$ cat src/rtl/sym_fir_mac_sequencer.sv
// ---------------------------------------------------------------------------
// SymFirMacSequencer
// Control sequencer for a folded odd-length symmetric FIR of length
// L = 2*N_COEFFS-1. Each accepted sample is written into a circular sample
// RAM of depth L. The sequencer then steps through the N_COEFFS tap pairs,
// driving the pre-adder read addresses, the coefficient index and the MAC
// strobes. It waits MAC_LAT cycles for the MAC pipeline to drain and then
// holds valid_out until the downstream consumer accepts the result.
//
// Optional feature macro: SYM_FIR_SEQ_FLUSH_EN
//   When defined, the sequencer spends L cycles after reset writing zeros to
//   every RAM location before it accepts the first sample.
// ---------------------------------------------------------------------------
module sym_fir_mac_sequencer #(
    parameter int N_COEFFS = 5,
    parameter int MAC_LAT  = 2,
    localparam int L  = 2 * N_COEFFS - 1,
    localparam int AW = $clog2(L),
    localparam int CW = ($clog2(N_COEFFS) > 1) ? $clog2(N_COEFFS) : 1
) (
    input  logic          clk,
    input  logic          rst,
    input  logic          valid_in,
    output logic          ready_in,
    output logic          wr_en,
    output logic [AW-1:0] wr_addr,
    output logic          wr_zero,
    output logic [AW-1:0] rd_addr_a,
    output logic [AW-1:0] rd_addr_b,
    output logic          center,
    output logic [CW-1:0] coeff_idx,
    output logic          mac_clr,
    output logic          mac_en,
    output logic          mac_last,
    output logic          valid_out,
    input  logic          ready_out,
    output logic          busy
);

    // The drain counter only needs to count to MAC_LAT-1; keep it at least
    // one bit wide so the MAC_LAT=0 build still elaborates cleanly.
    localparam int DW = (MAC_LAT > 1) ? $clog2(MAC_LAT) : 1;

    localparam logic [AW-1:0] ADDR_LAST  = AW'(L - 1);
    localparam logic [AW:0]   L_WIDE     = (AW + 1)'(L);
    localparam logic [CW-1:0] K_LAST     = CW'(N_COEFFS - 1);
    localparam logic [DW-1:0] DRAIN_LAST = (MAC_LAT > 0) ? DW'(MAC_LAT - 1) : '0;

    typedef enum logic [2:0] {
        IDLE,
        RUN,
        DRAIN,
        OUT
`ifdef SYM_FIR_SEQ_FLUSH_EN
        , INIT
`endif
    } state_t;

    state_t        state;
    logic [AW-1:0] wr_ptr;
    logic [AW-1:0] p;
    logic [CW-1:0] k;
    logic [CW-1:0] k_next;
    logic [DW-1:0] drain_cnt;
    logic          accept;

`ifdef SYM_FIR_SEQ_FLUSH_EN
    logic [AW-1:0] flush_cnt;
`endif

    // Newer sample of a tap pair: (base - off) mod L, evaluated in AW+1 bits
    // so that adding L back never overflows.
    function automatic logic [AW-1:0] addr_sub(input logic [AW-1:0] base,
                                               input logic [CW-1:0] off);
        logic [AW:0] b;
        logic [AW:0] o;
        logic [AW:0] s;
        b = {1'b0, base};
        o = (AW + 1)'(off);
        if (b >= o) begin
            s = b - o;
        end else begin
            s = b + L_WIDE - o;
        end
        return s[AW-1:0];
    endfunction

    // Older sample of a tap pair: (base + 1 + off) mod L; the sum is always
    // below 2*L, so a single conditional subtraction wraps it.
    function automatic logic [AW-1:0] addr_add(input logic [AW-1:0] base,
                                               input logic [CW-1:0] off);
        logic [AW:0] s;
        s = {1'b0, base} + (AW + 1)'(1) + (AW + 1)'(off);
        if (s >= L_WIDE) begin
            s = s - L_WIDE;
        end
        return s[AW-1:0];
    endfunction

    assign k_next   = k + 1'b1;
    assign ready_in = (state == IDLE);
    assign busy     = (state != IDLE);
    assign accept   = valid_in && (state == IDLE);

    // RAM write port: same-cycle write on accept, or the zero flush sweep.
    always_comb begin
        wr_en   = accept;
        wr_addr = wr_ptr;
        wr_zero = 1'b0;
`ifdef SYM_FIR_SEQ_FLUSH_EN
        if (state == INIT) begin
            wr_en   = 1'b1;
            wr_addr = flush_cnt;
            wr_zero = 1'b1;
        end
`endif
    end

    // Sequencer state machine; every read-side and MAC output is registered
    // and loaded one cycle ahead of the tap step it belongs to.
    always_ff @(posedge clk) begin
        if (rst) begin
`ifdef SYM_FIR_SEQ_FLUSH_EN
            state     <= INIT;
            flush_cnt <= '0;
`else
            state     <= IDLE;
`endif
            wr_ptr    <= '0;
            p         <= '0;
            k         <= '0;
            drain_cnt <= '0;
            rd_addr_a <= '0;
            rd_addr_b <= '0;
            coeff_idx <= '0;
            mac_clr   <= 1'b0;
            mac_en    <= 1'b0;
            mac_last  <= 1'b0;
            center    <= 1'b0;
            valid_out <= 1'b0;
        end else begin
            case (state)
`ifdef SYM_FIR_SEQ_FLUSH_EN
                INIT: begin
                    if (flush_cnt == ADDR_LAST) begin
                        flush_cnt <= '0;
                        wr_ptr    <= '0;
                        state     <= IDLE;
                    end else begin
                        flush_cnt <= flush_cnt + 1'b1;
                    end
                end
`endif
                IDLE: begin
                    if (valid_in) begin
                        p         <= wr_ptr;
                        wr_ptr    <= (wr_ptr == ADDR_LAST) ? '0 : wr_ptr + 1'b1;
                        k         <= '0;
                        rd_addr_a <= wr_ptr;
                        rd_addr_b <= addr_add(wr_ptr, '0);
                        coeff_idx <= '0;
                        mac_clr   <= 1'b1;
                        mac_en    <= 1'b1;
                        mac_last  <= (K_LAST == '0);
                        center    <= (K_LAST == '0);
                        state     <= RUN;
                    end
                end
                RUN: begin
                    if (k == K_LAST) begin
                        mac_clr   <= 1'b0;
                        mac_en    <= 1'b0;
                        mac_last  <= 1'b0;
                        center    <= 1'b0;
                        drain_cnt <= '0;
                        if (MAC_LAT == 0) begin
                            valid_out <= 1'b1;
                            state     <= OUT;
                        end else begin
                            state     <= DRAIN;
                        end
                    end else begin
                        k         <= k_next;
                        rd_addr_a <= addr_sub(p, k_next);
                        rd_addr_b <= addr_add(p, k_next);
                        coeff_idx <= k_next;
                        mac_clr   <= 1'b0;
                        mac_en    <= 1'b1;
                        mac_last  <= (k_next == K_LAST);
                        center    <= (k_next == K_LAST);
                    end
                end
                DRAIN: begin
                    if (drain_cnt == DRAIN_LAST) begin
                        valid_out <= 1'b1;
                        state     <= OUT;
                    end else begin
                        drain_cnt <= drain_cnt + 1'b1;
                    end
                end
                OUT: begin
                    if (ready_out) begin
                        valid_out <= 1'b0;
                        state     <= IDLE;
                    end
                end
                default: begin
                    state <= IDLE;
                end
            endcase
        end
    end

endmodule
$ cat config.mk
export PLATFORM = ihp-sg13g2
export DESIGN_NAME = sym_fir_mac_sequencer
export DESIGN_NICKNAME = d
export VERILOG_FILES = /design/src/rtl/sym_fir_mac_sequencer.sv
export SDC_FILE = /design/constraint.sdc
export NUM_CORES = 1
export LEC_CHECK = 0
export ABC_AREA = 1
export BUFFER_PORTS_ARGS = -buffer_cell sg13g2_buf_2
export CORE_MARGIN = 20
export CORE_UTILIZATION = 46
export DETAILED_ROUTE_END_ITERATION = 7
export PLACE_DENSITY_LB_ADDON = 0.15
export SYNTH_ARGS = -nofsm -noshare
export SYNTH_HDL_FRONTEND = slang
export SYNTH_SLANG_ARGS = --single-unit
$ cat constraint.sdc
create_clock -name clk -period 1.4 [get_ports clk]
set_clock_uncertainty 0.2 [all_clocks]
set_input_delay 0.07 -clock clk [delete_from_list [all_inputs] [get_ports clk]]
set_output_delay 0.07 -clock clk [all_outputs]
set_load 0.005 [all_outputs]
$ cat ihp-sg13g2_excerpts/config.mk
# Some lines of ihp-sg13g2/config.mk
# A value set with ?= is a default, which the design's own settings replace.
export DONT_USE_CELLS += \
sg13g2_lgcp_1 \
sg13g2_sighold \
sg13g2_slgcp_1 \
sg13g2_dfrbp_2
export MIN_ROUTING_LAYER    ?= Metal2
export MAX_ROUTING_LAYER    ?= Metal5
$ cat ihp-sg13g2_excerpts/tech.lef
# Some lines of ihp-sg13g2/lef/sg13g2_tech.lef
LAYER Metal1
  TYPE ROUTING ;
  DIRECTION HORIZONTAL ;
  PITCH 0.42 ;
  WIDTH 0.16 ;
END Metal1
LAYER Metal2
  TYPE ROUTING ;
  DIRECTION VERTICAL ;
  PITCH 0.48 ;
  WIDTH 0.20 ;
END Metal2
LAYER Metal3
  TYPE ROUTING ;
  DIRECTION HORIZONTAL ;
  PITCH 0.42 ;
  WIDTH 0.20 ;
END Metal3
LAYER Metal4
  TYPE ROUTING ;
  DIRECTION VERTICAL ;
  PITCH 0.48 ;
  WIDTH 0.20 ;
END Metal4
LAYER Metal5
  TYPE ROUTING ;
  DIRECTION HORIZONTAL ;
  PITCH 0.42 ;
  WIDTH 0.20 ;
END Metal5
# Some lines of ihp-sg13g2/lef/sg13g2_stdcell.lef
SITE CoreSite
  CLASS CORE ;
  SIZE 0.48 BY 3.78 ;
END CoreSite
$ cat ihp-sg13g2_excerpts/setRC.tcl
# Some lines of ihp-sg13g2/setRC.tcl
# kohm/um and pF/um, for estimates until the routed wires are extracted.
set_layer_rc -layer Metal2 -resistance 2.53519E-03 -capacitance 1.69121E-04
set_layer_rc -layer Metal3 -resistance 1.54329E-03 -capacitance 1.82832E-04
set_layer_rc -layer Metal4 -resistance 6.31424E-04 -capacitance 1.66454E-04
set_layer_rc -layer Metal5 -resistance 6.84051E-04 -capacitance 8.57431E-05
set_wire_rc -signal -resistance 2.07259E-03 -capacitance 1.73072E-04
set_wire_rc -clock -resistance 2.48603E-03 -capacitance 1.44812E-04
$ cat ihp-sg13g2_excerpts/cells.lib
/* Parts of the Liberty data used for synthesis and timing (excerpt, values as in the source). It
   holds, for a selection of cell families, the type with the most total area after synthesis of run
   1. It also covers part of the worst setup path after layout of run 1. Some of that path's arcs
   have their delay table, with only the index points near the path's slews and loads. Other cells,
   attributes and tables are omitted. */
/* ihp-sg13g2/lib/sg13g2_stdcell_typ_1p20V_25C.lib */
library (sg13g2_stdcell_typ_1p20V_25C) {
  delay_model : table_lookup;
  capacitive_load_unit (1,pf);
  leakage_power_unit : "1pW";
  time_unit : "1ns";
  voltage_unit : "1V";
  nom_temperature : 25;
  nom_voltage : 1.2;
  operating_conditions (sg13g2_stdcell_typ_1p20V_25C) {
    process : 1;
    temperature : 25;
    voltage : 1.2;
  }
  lu_table_template (TIMING_DELAY_7x7ds1) {
    variable_1 : input_net_transition;
    variable_2 : total_output_net_capacitance;
  }
  cell (sg13g2_a21oi_1) {
    area : 9.072;
    cell_leakage_power : 114.477;
    pin (Y) {
      direction : "output";
      function : "!((A1*A2)+B1)";
      max_capacitance : 0.3;
      timing () {
        related_pin : "A1";
        timing_sense : negative_unate;
        timing_type : combinational;
        cell_fall (TIMING_DELAY_7x7ds1) {
          index_1 ("0.0966, 0.174");
          index_2 ("0.001, 0.0234");
          values ( \
            "0.0686326, 0.176287", \
            "0.0868663, 0.213236" \
          );
        }
      }
    }
    pin (A1) {
      direction : "input";
      capacitance : 0.00301392;
    }
    pin (A2) {
      direction : "input";
      capacitance : 0.00304949;
    }
    pin (B1) {
      direction : "input";
      capacitance : 0.00287829;
    }
  }
  cell (sg13g2_dfrbpq_1) {
    area : 48.9888;
    cell_leakage_power : 510.516;
    pin (Q) {
      direction : "output";
      function : "IQ";
      max_capacitance : 0.3;
    }
    pin (CLK) {
      direction : "input";
      capacitance : 0.00276968;
    }
    pin (D) {
      direction : "input";
      capacitance : 0.00141962;
    }
    pin (RESET_B) {
      direction : "input";
      capacitance : 0.00508666;
    }
    ff (IQ,IQN) {
      clear : "RESET_B'";
      clocked_on : "CLK";
      next_state : "D";
    }
  }
  cell (sg13g2_dfrbpq_2) {
    area : 50.8032;
    pin (Q) {
      direction : "output";
      function : "IQ";
      max_capacitance : 0.6;
      timing () {
        related_pin : "CLK";
        timing_sense : non_unate;
        timing_type : rising_edge;
        cell_rise (TIMING_DELAY_7x7ds1) {
          index_1 ("0.0186, 0.0966");
          index_2 ("0.001, 0.0468");
          values ( \
            "0.167479, 0.239245", \
            "0.205028, 0.276785" \
          );
        }
      }
    }
    pin (CLK) {
      direction : "input";
      capacitance : 0.00277906;
    }
    pin (D) {
      direction : "input";
      capacitance : 0.00142328;
    }
    pin (RESET_B) {
      direction : "input";
      capacitance : 0.00513072;
    }
    ff (IQ,IQN) {
      clear : "RESET_B'";
      clocked_on : "CLK";
      next_state : "D";
    }
  }
  cell (sg13g2_inv_2) {
    area : 7.2576;
    pin (Y) {
      direction : "output";
      function : "!(A)";
      max_capacitance : 0.6;
      timing () {
        related_pin : "A";
        timing_sense : negative_unate;
        timing_type : combinational;
        cell_fall (TIMING_DELAY_7x7ds1) {
          index_1 ("0.0186, 0.0966");
          index_2 ("0.001, 0.0468");
          values ( \
            "0.0173028, 0.0716669", \
            "0.0342181, 0.117249" \
          );
        }
      }
    }
    pin (A) {
      direction : "input";
      capacitance : 0.00567488;
    }
  }
  cell (sg13g2_nand2_1) {
    area : 7.2576;
    cell_leakage_power : 81.2456;
    pin (Y) {
      direction : "output";
      function : "!(A*B)";
      max_capacitance : 0.3;
    }
    pin (A) {
      direction : "input";
      capacitance : 0.00288593;
    }
    pin (B) {
      direction : "input";
      capacitance : 0.00297812;
    }
  }
  cell (sg13g2_nand2_2) {
    area : 10.8864;
    pin (Y) {
      direction : "output";
      function : "!(A*B)";
      max_capacitance : 0.6;
      timing () {
        related_pin : "A";
        timing_sense : negative_unate;
        timing_type : combinational;
        cell_rise (TIMING_DELAY_7x7ds1) {
          index_1 ("0.0186, 0.0966, 0.174");
          index_2 ("0.001, 0.0468, 0.078");
          values ( \
            "0.0204448, 0.0866931, 0.130066", \
            "0.0389719, 0.129352, 0.17423", \
            "0.0479238, 0.162963, 0.213153" \
          );
        }
      }
    }
    pin (A) {
      direction : "input";
      capacitance : 0.00559162;
    }
    pin (B) {
      direction : "input";
      capacitance : 0.00571313;
    }
  }
  cell (sg13g2_nor2b_1) {
    area : 9.072;
    pin (Y) {
      direction : "output";
      function : "!(A+!B_N)";
      max_capacitance : 0.3;
      timing () {
        related_pin : "A";
        timing_sense : negative_unate;
        timing_type : combinational;
        cell_fall (TIMING_DELAY_7x7ds1) {
          index_1 ("0.0186, 0.0966");
          index_2 ("0.001, 0.0234");
          values ( \
            "0.0218649, 0.0737125", \
            "0.0430792, 0.119788" \
          );
        }
      }
    }
    pin (A) {
      direction : "input";
      capacitance : 0.00292348;
    }
    pin (B_N) {
      direction : "input";
      capacitance : 0.00226593;
    }
  }
  cell (sg13g2_o21ai_1) {
    area : 9.072;
    cell_leakage_power : 126.64;
    pin (Y) {
      direction : "output";
      function : "!((A1+A2)*B1)";
      max_capacitance : 0.3;
      timing () {
        related_pin : "A1";
        timing_sense : negative_unate;
        timing_type : combinational;
        cell_rise (TIMING_DELAY_7x7ds1) {
          index_1 ("0.0186, 0.0966");
          index_2 ("0.001, 0.0234, 0.039");
          values ( \
            "0.0668415, 0.223627, 0.330984", \
            "0.0953483, 0.256032, 0.363672" \
          );
        }
      }
    }
    pin (A1) {
      direction : "input";
      capacitance : 0.00337155;
    }
    pin (A2) {
      direction : "input";
      capacitance : 0.0033406;
    }
    pin (B1) {
      direction : "input";
      capacitance : 0.00320963;
    }
  }
}
The excerpt's cells in the synthesized netlist of run 1
instances and area
  cell                           number  total area (µm²)
  dfrbpq_1                       26      1273.7
  a21oi_1                        28      254.0
  o21ai_1                        26      235.9
  nand2_1                        27      196.0
  nand2_2                        11      119.8
  nor2b_1                        4       36.3
  inv_2                          3       21.8
  types not in the excerpt (20)  94      843.7
  total                          219     2981.1

Worst setup path after layout of run 1, arc by arc
With extracted wires. A load is pins plus wire; the timer also models wire resistance, so a delay can differ from the table's value at that load.

launch
  path type = register to register
  clock arrival at the launching flip-flop = 0.1950 ns

arcs
  cell      timing arc  edge in and out  input wire delay (ns)  slew at the input (ns)  fanout  output load (pF)  arc delay (ns)  output arrival (ns)
  dfrbpq_2  CLK -> Q    rise -> rise     0.0000                 0.0503                  4       0.0180            0.2093          0.4043
  xnor2_1   A -> Y      rise -> rise     0.0001                 0.0492                  3       0.0192            0.1739          0.5783
  nor2_2    A -> Y      rise -> fall     0.0001                 0.1834                  2       0.0138            0.0973          0.6758
  nor2b_2   A -> Y      fall -> rise     0.0002                 0.0625                  3       0.0163            0.0905          0.7664
  inv_2     A -> Y      rise -> fall     0.0002                 0.0877                  2       0.0108            0.0492          0.8159
  nor2_2    B -> Y      fall -> rise     0.0000                 0.0331                  2       0.0108            0.0656          0.8816
  nor2b_2   B_N -> Y    rise -> rise     0.0002                 0.0618                  2       0.0125            0.1336          1.0154
  nand2_2   B -> Y      rise -> fall     0.0002                 0.0784                  4       0.0201            0.0974          1.1130
  nand2_2   A -> Y      fall -> rise     0.0003                 0.0743                  2       0.0122            0.0540          1.1673
  nor2b_1   A -> Y      rise -> fall     0.0001                 0.0568                  1       0.0044            0.0420          1.2094
  o21ai_1   A1 -> Y     fall -> rise     0.0000                 0.0277                  1       0.0068            0.1106          1.3200
  a21oi_1   A1 -> Y     rise -> fall     0.0001                 0.1010                  1       0.0037            0.0829          1.4030

at the end point
  arrival = 1.4030 ns
  required time = 1.2735 ns
  setup slack = -0.1295 ns

==> qor.csv, run 1 <==
metric,value,unit
CTS Buf Count,5,
Worst slew margin,0.921,
Fin. Hold Viols,0,
final setup violation count,8,
# diodes,0,
"Seq/Total Area, Yosys",0.427,
Power Density,526,nW/µm²
post-route minimum period,1530,ps
# Taps,0,
Routed WL,6100,µm
period utilization,1.09,
I/O Pins,28,
status,finished with violations,
Leakage,150,nW
nets,328,
max-fanout violation count,0,
# clock sinks,26,
largest net degree at the start of global routing,9,
critical path cell sequence,xnor2_1 > nor2_2 > nor2b_2 > inv_2 > nor2_2 > nor2b_2 > nand2_2 > nand2_2 > nor2b_1 > o21ai_1 > a21oi_1,
"Avg Cell Area, Syn",13.6,µm²
Worst EP required,1270,ps
initial antenna violation count,0,
Initial Util,0.492,
Total GRT Usage,0.0582,
clock-pin slew on the worst setup and hold paths,50,ps
Worst Setup End Kind,flop,
Max Slew Vio Count,0,
post-layout worst setup margin,-129,ps
core area,6060,µm²
Max VDD drop,5.40,mV
Seq cells post-synth,26,
crit-path max cell delay,210,ps
MaxCap Viol Count,0,
"Remaining Overflow, GRT",0,
Via Count,1655,
post-DP HPWL,4770,µm
overall power,2.05,mW
vias in the first global route,1654,
Post-Synthesis Cell Area,2980,µm²
DRT iter0 DRCs,60,
fraction of layout cells with a size suffix above 1,0.218,
Root Buffer Master,buf_4,
Die X,121,µm
Yosys cell types,27,
average routed wire per standard cell,18.8,µm
DR pass1 iterations,4,
first-pass GRT wire length,9380,µm
WL Metal2,3210,µm
fmax,654,MHz
Die ar.,14500,µm²
CP max FO,4,
layout filler cell count,346,
failing checks,setup timing,
Metal3 wire length,2730,µm
Die Height,121,µm
dominant cell type by area after synthesis,dfrbpq_1,
IO buf count,26,
Yosys top cell area share,0.427,
worst slew pin tran,199,ps
Yosys warning total,1,
CTS tree,done,
Hold Slack,107,ps
"top cells by area, synth","dfrbpq_1, a21oi_1, o21ai_1",
Hold/Removal Path Class,reg2reg,
CTS Buffer Depth,2,
area delta synth->final,30.9,%
CP Launch Type,flop,
post-route ant nets,0,
DR WL Metal4,162,µm
via/cell ratio,5.09,
gpl congestion,0.474,
Cell Rows,20,
worst endpoint data arrival time,1400,ps
unrepaired setup endpoints after global routing,true,
"Max stage delay cell, worst path",dfrbpq_2,
clock latency on the worst-skew pair,200,ps
H-tree depth,2,
CP Class,reg2reg,
drc violations,0,
Layout Utilization,0.644,
Syn Inst Count,219,
-- final timing paths --
| check | cells after the start | slack (ps) | to | startpoint |
|---|---|---|---|---|
| worst max-delay path | 11 | -130 | rd_addr_b[2] | k[1] |
| worst min-delay path | 2 | 110 | valid_out | valid_out |
| worst max register to register | 11 | -130 | rd_addr_b[2] | k[1] |
| worst min register to register | 2 | 110 | valid_out | valid_out |
-- final cells by class --
class	count	area (µm²)	share of cell area
inverters	26	151	0.0386
multi-input cells	157	1470	0.377
clock inverters	2	10.9	0.00279
flip-flops and latches	26	1280	0.328
repair buffers	81	715	0.183
clock buffers	6	79.8	0.0205
tie cells	27	196	0.0502
-- power by group --
part | internal, mW | total (mW) | switching (mW)
clock network | 0.145 | 0.311 | 0.166
registers | 1.10 | 1.14 | 0.0358
logic | 0.276 | 0.605 | 0.329
total | 1.52 | 2.05 | 0.532
-- per-layer routing --
layer,global-route usage,share of wire
Metal2,0.146,0.53
Metal3,0.0937,0.45
Metal4,0,0.027
Metal5,0,0
-- Yosys cell counts, drive strengths merged --
cell type  number
a221oi          1
xnor2           4
xor2            1
nand3          16
nand3b          1
nor2b           6
buf             8
inv            26
nand2          38
a21oi          31
o21ai          26
dfrbpq         26
tielo           1
and2            1
tiehi           1
nor2           18
nand2b          6
nor3            6
nand4           2
-- worst max-delay path: cells and delay by family, from the launching register on --
family	cells	cell delay, ps
AOI/OAI and AO/OA	2	190
xor gates and xnor gates	1	170
buffers and inverters	1	50
DFF	1	210
and+or+nand+nor	7	580
-- sequential cells by signal, indices dropped and copies added, names as in the netlist, 2 cells and up --
name / cells
p: 4
rd_addr_a: 4
rd_addr_b: 4
wr_addr: 4
k: 3
state: 2
-- cell usage in the layout (no fill, tap or decap), types with 2 or more instances in the layout --
| cell | count |
|---|---|
| nor2_2 | 4 |
| nor2b_1 | 4 |
| dfrbpq_1 | 23 |
| nand3_1 | 16 |
| nand2_1 | 22 |
| xnor2_1 | 4 |
| buf_4 | 8 |
| inv_2 | 2 |
| buf_2 | 29 |
| nor2b_2 | 2 |
| buf_1 | 45 |
| o21ai_1 | 26 |
| nand2_2 | 16 |
| nand2b_1 | 5 |
| a21oi_2 | 4 |
| dfrbpq_2 | 3 |
| nor2_1 | 14 |
| nor3_1 | 6 |
| nand4_1 | 2 |
| inv_1 | 25 |
| dlygate4sd3_1 | 4 |
| tiehi | 26 |
| a21oi_1 | 27 |
-- cells by family (layout without fill, tap and decap cells) --
family,count (synthesis),in the layout,synth area share
AOI/OAI and AO/OA,58,58,0.184
xor gates and xnor gates,5,5,0.0243
buffers and inverters,34,115,0.0840
DFF,26,26,0.427
other,2,27,0.00487
and+or+nand+nor,94,94,0.276
-- repair_timing --
action / 4_1_cts / 5_1_grt
gates resized for setup: 4 / 8
setup buffers: 6 / 7
hold buffers: 4 / 0
endpoints found under the hold margin: 12 / 0
pin swaps: 6 / 7
setup endpoints to repair: 7 / 11
-- per-stage QoR --
stage / setup TNS (ps) / instances / setup WS [ps] / instance area, µm²
floorplan: -136 / 244 / -40.6 / 3160
global placement: -90.9 / 300 / -35.0 / 3590
detailed placement: -244 / 300 / -94.2 / 3590
CTS: -277 / 318 / -55.3 / 3810
global route: -1390 / 325 / -233 / 3900
finish: -563 / 325 / -129 / 3900
No activity file was read; power rests on OpenSTA's default activity.
==> run 2, diff against run 1 <==
--- a/config.mk
+++ b/config.mk
@@ -10,6 +10,7 @@
 export CORE_MARGIN = 20
 export CORE_UTILIZATION = 46
 export DETAILED_ROUTE_END_ITERATION = 7
+export MAX_ROUTING_LAYER = Metal4
 export PLACE_DENSITY_LB_ADDON = 0.15
 export SYNTH_ARGS = -nofsm -noshare
 export SYNTH_HDL_FRONTEND = slang
==> qor.csv, run 2 (synthesis gave the netlist of run 1 again) <==
metric,value,unit
status,finished with violations,
failing checks,setup timing,
I/O Pins,28,
CTS Buf Count,5,
Root Buffer Master,buf_4,
worst endpoint data arrival time,1390,ps
# Taps,0,
CP max FO,4,
CTS Buffer Depth,2,
Die ar.,14500,µm²
period utilization,1.08,
Hold/Removal Path Class,reg2reg,
IO buf count,26,
core area,6060,µm²
H-tree depth,2,
average routed wire per standard cell,18.6,µm
post-layout worst setup margin,-112,ps
drc violations,0,
reg2reg setup slack,-110,ps
Initial Util,0.492,
R2R depth,11,
CP Class,reg2reg,
Leakage,151,nW
Die Height,121,µm
# clock sinks,26,
FF-to-FF Start,k[1],
sequential cell area,1280,µm²
unrepaired setup endpoints after global routing,true,
Max VDD drop,5.39,mV
Worst EP required,1270,ps
Clock Power Share,0.152,
"final std cell area, no fill",3890,µm²
Hold Crit Start,valid_out,
hold path cells,2,
Cell Rows,20,
initial antenna violation count,0,
total negative slack,-475,ps
"commonest non-fill, non-tap cells in the layout","buf_1, buf_2, a21oi_1",
"Remaining Overflow, GRT",0,
sw frac,0.257,
Max Slew Vio Count,0,
Total GRT Usage,0.0813,
area delta synth->final,30.5,%
layout filler cell count,347,
Worst Setup End Kind,flop,
clock latency on the worst-skew pair,200,ps
worst slew pin tran,183,ps
Die X,121,µm
Psw,0.525,mW
nets,327,
# diodes,0,
Min-Delay Endpoint,valid_out,
CTS tree,done,
Via Count,1626,
final setup violation count,8,
DRT iter0 DRCs,58,
Seq pwr share,0.556,
post-route ant nets,0,
Routed WL,6030,µm
reg2reg end,rd_addr_b[2],
Worst slew margin,0.927,
fmax,661,MHz
Int Pwr,1.52,mW
Fin. Hold Viols,0,
Comb pwr share,0.292,
max-fanout violation count,0,
dpl cell area,3590,µm²
post-DP HPWL,4770,µm
Multi-input gate area,1470,µm²
fraction of layout cells with a size suffix above 1,0.216,
Power Density,525,nW/µm²
first-pass GRT wire length,9410,µm
gpl congestion,0.581,
largest net degree at the start of global routing,9,
DR pass1 iterations,4,
vias in the first global route,1663,
"most common cell after layout, fill and taps aside",buf_1,
CP Launch Type,flop,
clock-pin slew on the worst setup and hold paths,50,ps
post-route minimum period,1510,ps
via/cell ratio,5.02,
pre-CTS setup slack,-94.2,ps
MaxCap Viol Count,0,
==> run 2: cell count changes in the layout (fill, tap and decap cells not counted) <==
cell     delta
buf_1       -1
nand2_2     -1
nand2_1     +1
==> run 2: area by class of cell <==
class	count	share of cell area
Tie cell	27	0.0504
Sequential cell	26	0.329
Multi-Input combinational cell	157	0.377
Inverter	26	0.0387
Clock buffer	6	0.0205
Clock inverter	2	0.00280
Timing Repair Buffer	80	0.182
==> run 2: worst max path at each step <==
| stage | depth (start not counted) | to | from | slack, ps |
|---|---|---|---|---|
| finish | 11 | rd_addr_b[2] | k[1] | -110 |
| global route | 10 | rd_addr_b[1] | k[0] | -220 |
| CTS | 10 | rd_addr_b[1] | k[1] | -60 |
| detailed placement | 12 | rd_addr_b[1] | k[1] | -90 |
| global placement | 10 | rd_addr_b[1] | k[2] | -30 |
| floorplan | 13 | rd_addr_b[0] | k[0] | -40 |
==> run 2: power by group through the flow <==
| stage | registers, mW | clock network [mW] | logic [mW] |
|---|---|---|---|
| finish | 1.14 | 0.311 | 0.597 |
| global route | 1.14 | 0.349 | 0.667 |
| CTS | 1.14 | 0.324 | 0.559 |
| detailed placement | 1.15 | 0 | 0.524 |
| global placement | 1.15 | 0 | 0.519 |
| floorplan | 1.14 | 0 | 0.346 |
==> run 2: per-stage QoR <==
stage,cells,power [mW],util,hold WS [ps]
2_1_floorplan,244,1.49,-,32.0
3_3_place_gp,300,1.67,0.592,92.6
3_5_place_dp,300,1.67,0.592,90.9
4_1_cts,318,2.02,0.629,108
5_1_grt,324,2.16,0.642,125
6_report,324,2.04,0.642,107
==> run 2: metal layers <==
| layer | track usage | routed length [µm] | vias up |
|---|---|---|---|
| Metal1 | - | - | 922 |
| Metal2 | 0.146 | 3200 | 676 |
| Metal3 | 0.0934 | 2710 | 28 |
| Metal4 | 0 | 123 | 0 |
| Metal5 | - | 0 | - |
==> run 2: critical path, stage by stage, from the launching register on <==
cell and delay, ps:
dfrbpq_2 200, xnor2_1 160, nand2_2 70, nor2b_2 140
inv_2 50, nor2_2 70, nor2b_2 130, nand2_2 100
nand2_2 50, nor2b_1 40, o21ai_1 110, a21oi_1 80
==> run 2: repair_timing <==
action                     in CTS  in global routing
pin swaps                       6                  7
setup buffers                   6                  6
resized for setup               4                  7
hold endpoints to repair       12                  0
setup endpoints to repair       7                 11
hold buffers                    4                  0
==> run 3, diff against run 2 <==
--- a/config.mk
+++ b/config.mk
@@ -10,7 +10,6 @@
 export CORE_MARGIN = 20
 export CORE_UTILIZATION = 46
 export DETAILED_ROUTE_END_ITERATION = 7
-export MAX_ROUTING_LAYER = Metal4
 export PLACE_DENSITY_LB_ADDON = 0.15
 export SYNTH_ARGS = -nofsm -noshare
 export SYNTH_HDL_FRONTEND = slang
==> constraint.sdc (replaced) <==
create_clock -name clk -period 1.8 [get_ports clk]
set_clock_uncertainty 0.2 [all_clocks]
set_input_delay 0.09 -clock clk [delete_from_list [all_inputs] [get_ports clk]]
set_output_delay 0.09 -clock clk [all_outputs]
set_load 0.005 [all_outputs]
==> qor.csv, run 3 (synthesis gave the netlist of run 1 again) <==
metric,value,unit
FF-to-FF Start,k[1],
CTS Buf Count,5,
first-pass GRT wire length,9340,µm
post-DP HPWL,4730,µm
CP Class,reg2reg,
Root Buffer Master,buf_4,
IO buf count,26,
largest net degree at the start of global routing,9,
Max Slew Vio Count,0,
DR WL Metal4,43,µm
worst endpoint data arrival time,1470,ps
Worst EP required,1680,ps
average routed wire per standard cell,20.3,µm
fmax,628,MHz
MaxCap Viol Count,0,
"commonest non-fill, non-tap cells in the layout","a21oi_1, nand2_1",
"most common cell after layout, fill and taps aside",a21oi_1,
period utilization,0.884,
Metal3 wire length,2680,µm
status,completed,
post-route minimum period,1590,ps
Total GRT Usage,0.0575,
R2R depth,12,
H-tree depth,2,
# clock sinks,26,
Leakage,167,nW
Post-CTS Resized,0,
CTS tree,done,
clock latency on the worst-skew pair,200,ps
overall power,1.48,mW
Via Count,1501,
clock-pin slew on the worst setup and hold paths,50,ps
"Remaining Overflow, GRT",0,
reg2reg end,rd_addr_b[0],
Cell Rows,20,
vias in the first global route,1585,
Routed WL,5770,µm
drc violations,0,
Worst Setup End Kind,flop,
post-route ant nets,0,
nets,288,
Die ar.,14500,µm²
DRT iter0 DRCs,76,
initial antenna violation count,0,
Multi-input gate area,1440,µm²
core area,6060,µm²
worst slew pin tran,204,ps
Power Density,421,nW/µm²
Hold Slack,105,ps
total negative slack,0,ps
fraction of layout cells with a size suffix above 1,0.190,
hold path cells,2,
Die Height,121,µm
# diodes,0,
Hold/Removal Path Class,reg2reg,
reg2reg setup slack,210,ps
layout filler cell count,369,
Die X,121,µm
# Taps,0,
area delta synth->final,18.2,%
CP Launch Type,flop,
CTS Buffer Depth,2,
gpl congestion,0.483,
unrepaired setup endpoints after global routing,false,
sequential cell area,1270,µm²
Initial Util,0.492,
via/cell ratio,5.29,
"final std cell area, no fill",3520,µm²
CP max FO,8,
dpl cell area,3370,µm²
final setup violation count,0,
Min-Delay Endpoint,valid_out,
I/O Pins,28,
WL Metal2,3050,µm
Max VDD drop,3.50,mV
Worst slew margin,0.918,
max-fanout violation count,0,
Hold Crit Start,valid_out,
max layer used,Metal4,
Fin. Hold Viols,0,
DR pass1 iterations,4,
run 3: cell types whose count changed in the layout (fill, tap and decap cells not counted), sizes merged:
| cell | delta |
|---|---|
| buf | -40 |
run 3: worst max-delay path by stage:
| stage | slack, ps | end | startpoint |
|---|---|---|---|
| after floorplan | 330 | rd_addr_b[0] | k[0] |
| after global placement | 240 | rd_addr_a[2] | k[0] |
| after detailed placement | 220 | rd_addr_b[0] | k[1] |
| after CTS | 210 | rd_addr_b[0] | k[1] |
| after global routing | 30 | rd_addr_b[1] | k[1] |
| final | 210 | rd_addr_b[0] | k[1] |
run 3: power by group:
group          switching (mW)  internal, mW
logic                   0.220         0.150
clock network           0.123         0.106
registers              0.0296         0.854
run 3: repair_timing:
action / in CTS / in global routing
hold endpoints to repair: 4 / 0
hold buffers: 4 / 0
setup buffers: 0 / 0
endpoints found under the setup margin: 0 / 0
run 3: critical path, stage by stage (launching register included):
cell	delay (ps)
dfrbpq_1	270
xnor2_1	220
nor2_2	90
nor2b_2	110
inv_2	60
nor2_2	70
nor2b_2	130
nand2_2	90
nand2_2	40
nand2_1	50
nand2_1	50
nand2_2	50
a21oi_2	50
run 3: layer usage:
layer	GRT usage	vias up
Metal1	-	845
Metal2	0.140	643
Metal4	0	0
Metal5	0	-
Metal3	0.0949	13
run 3: layout make-up:
cell class | instances | share of cell area
flip-flops and latches | 26 | 0.361
tie cells | 27 | 0.0556
repair buffers | 41 | 0.108
clock buffers | 5 | 0.0206
clock inverters | 2 | 0.00309
inverters | 26 | 0.0417
multi-input cells | 157 | 0.409
run 3: stage by stage:
stage	utilization	setup WS (ps)	instances
CTS	0.581	210	284
detailed placement	0.557	223	273
finish	0.581	208	284
floorplan	-	326	244
global placement	0.557	236	273
global route	0.581	27.2	284
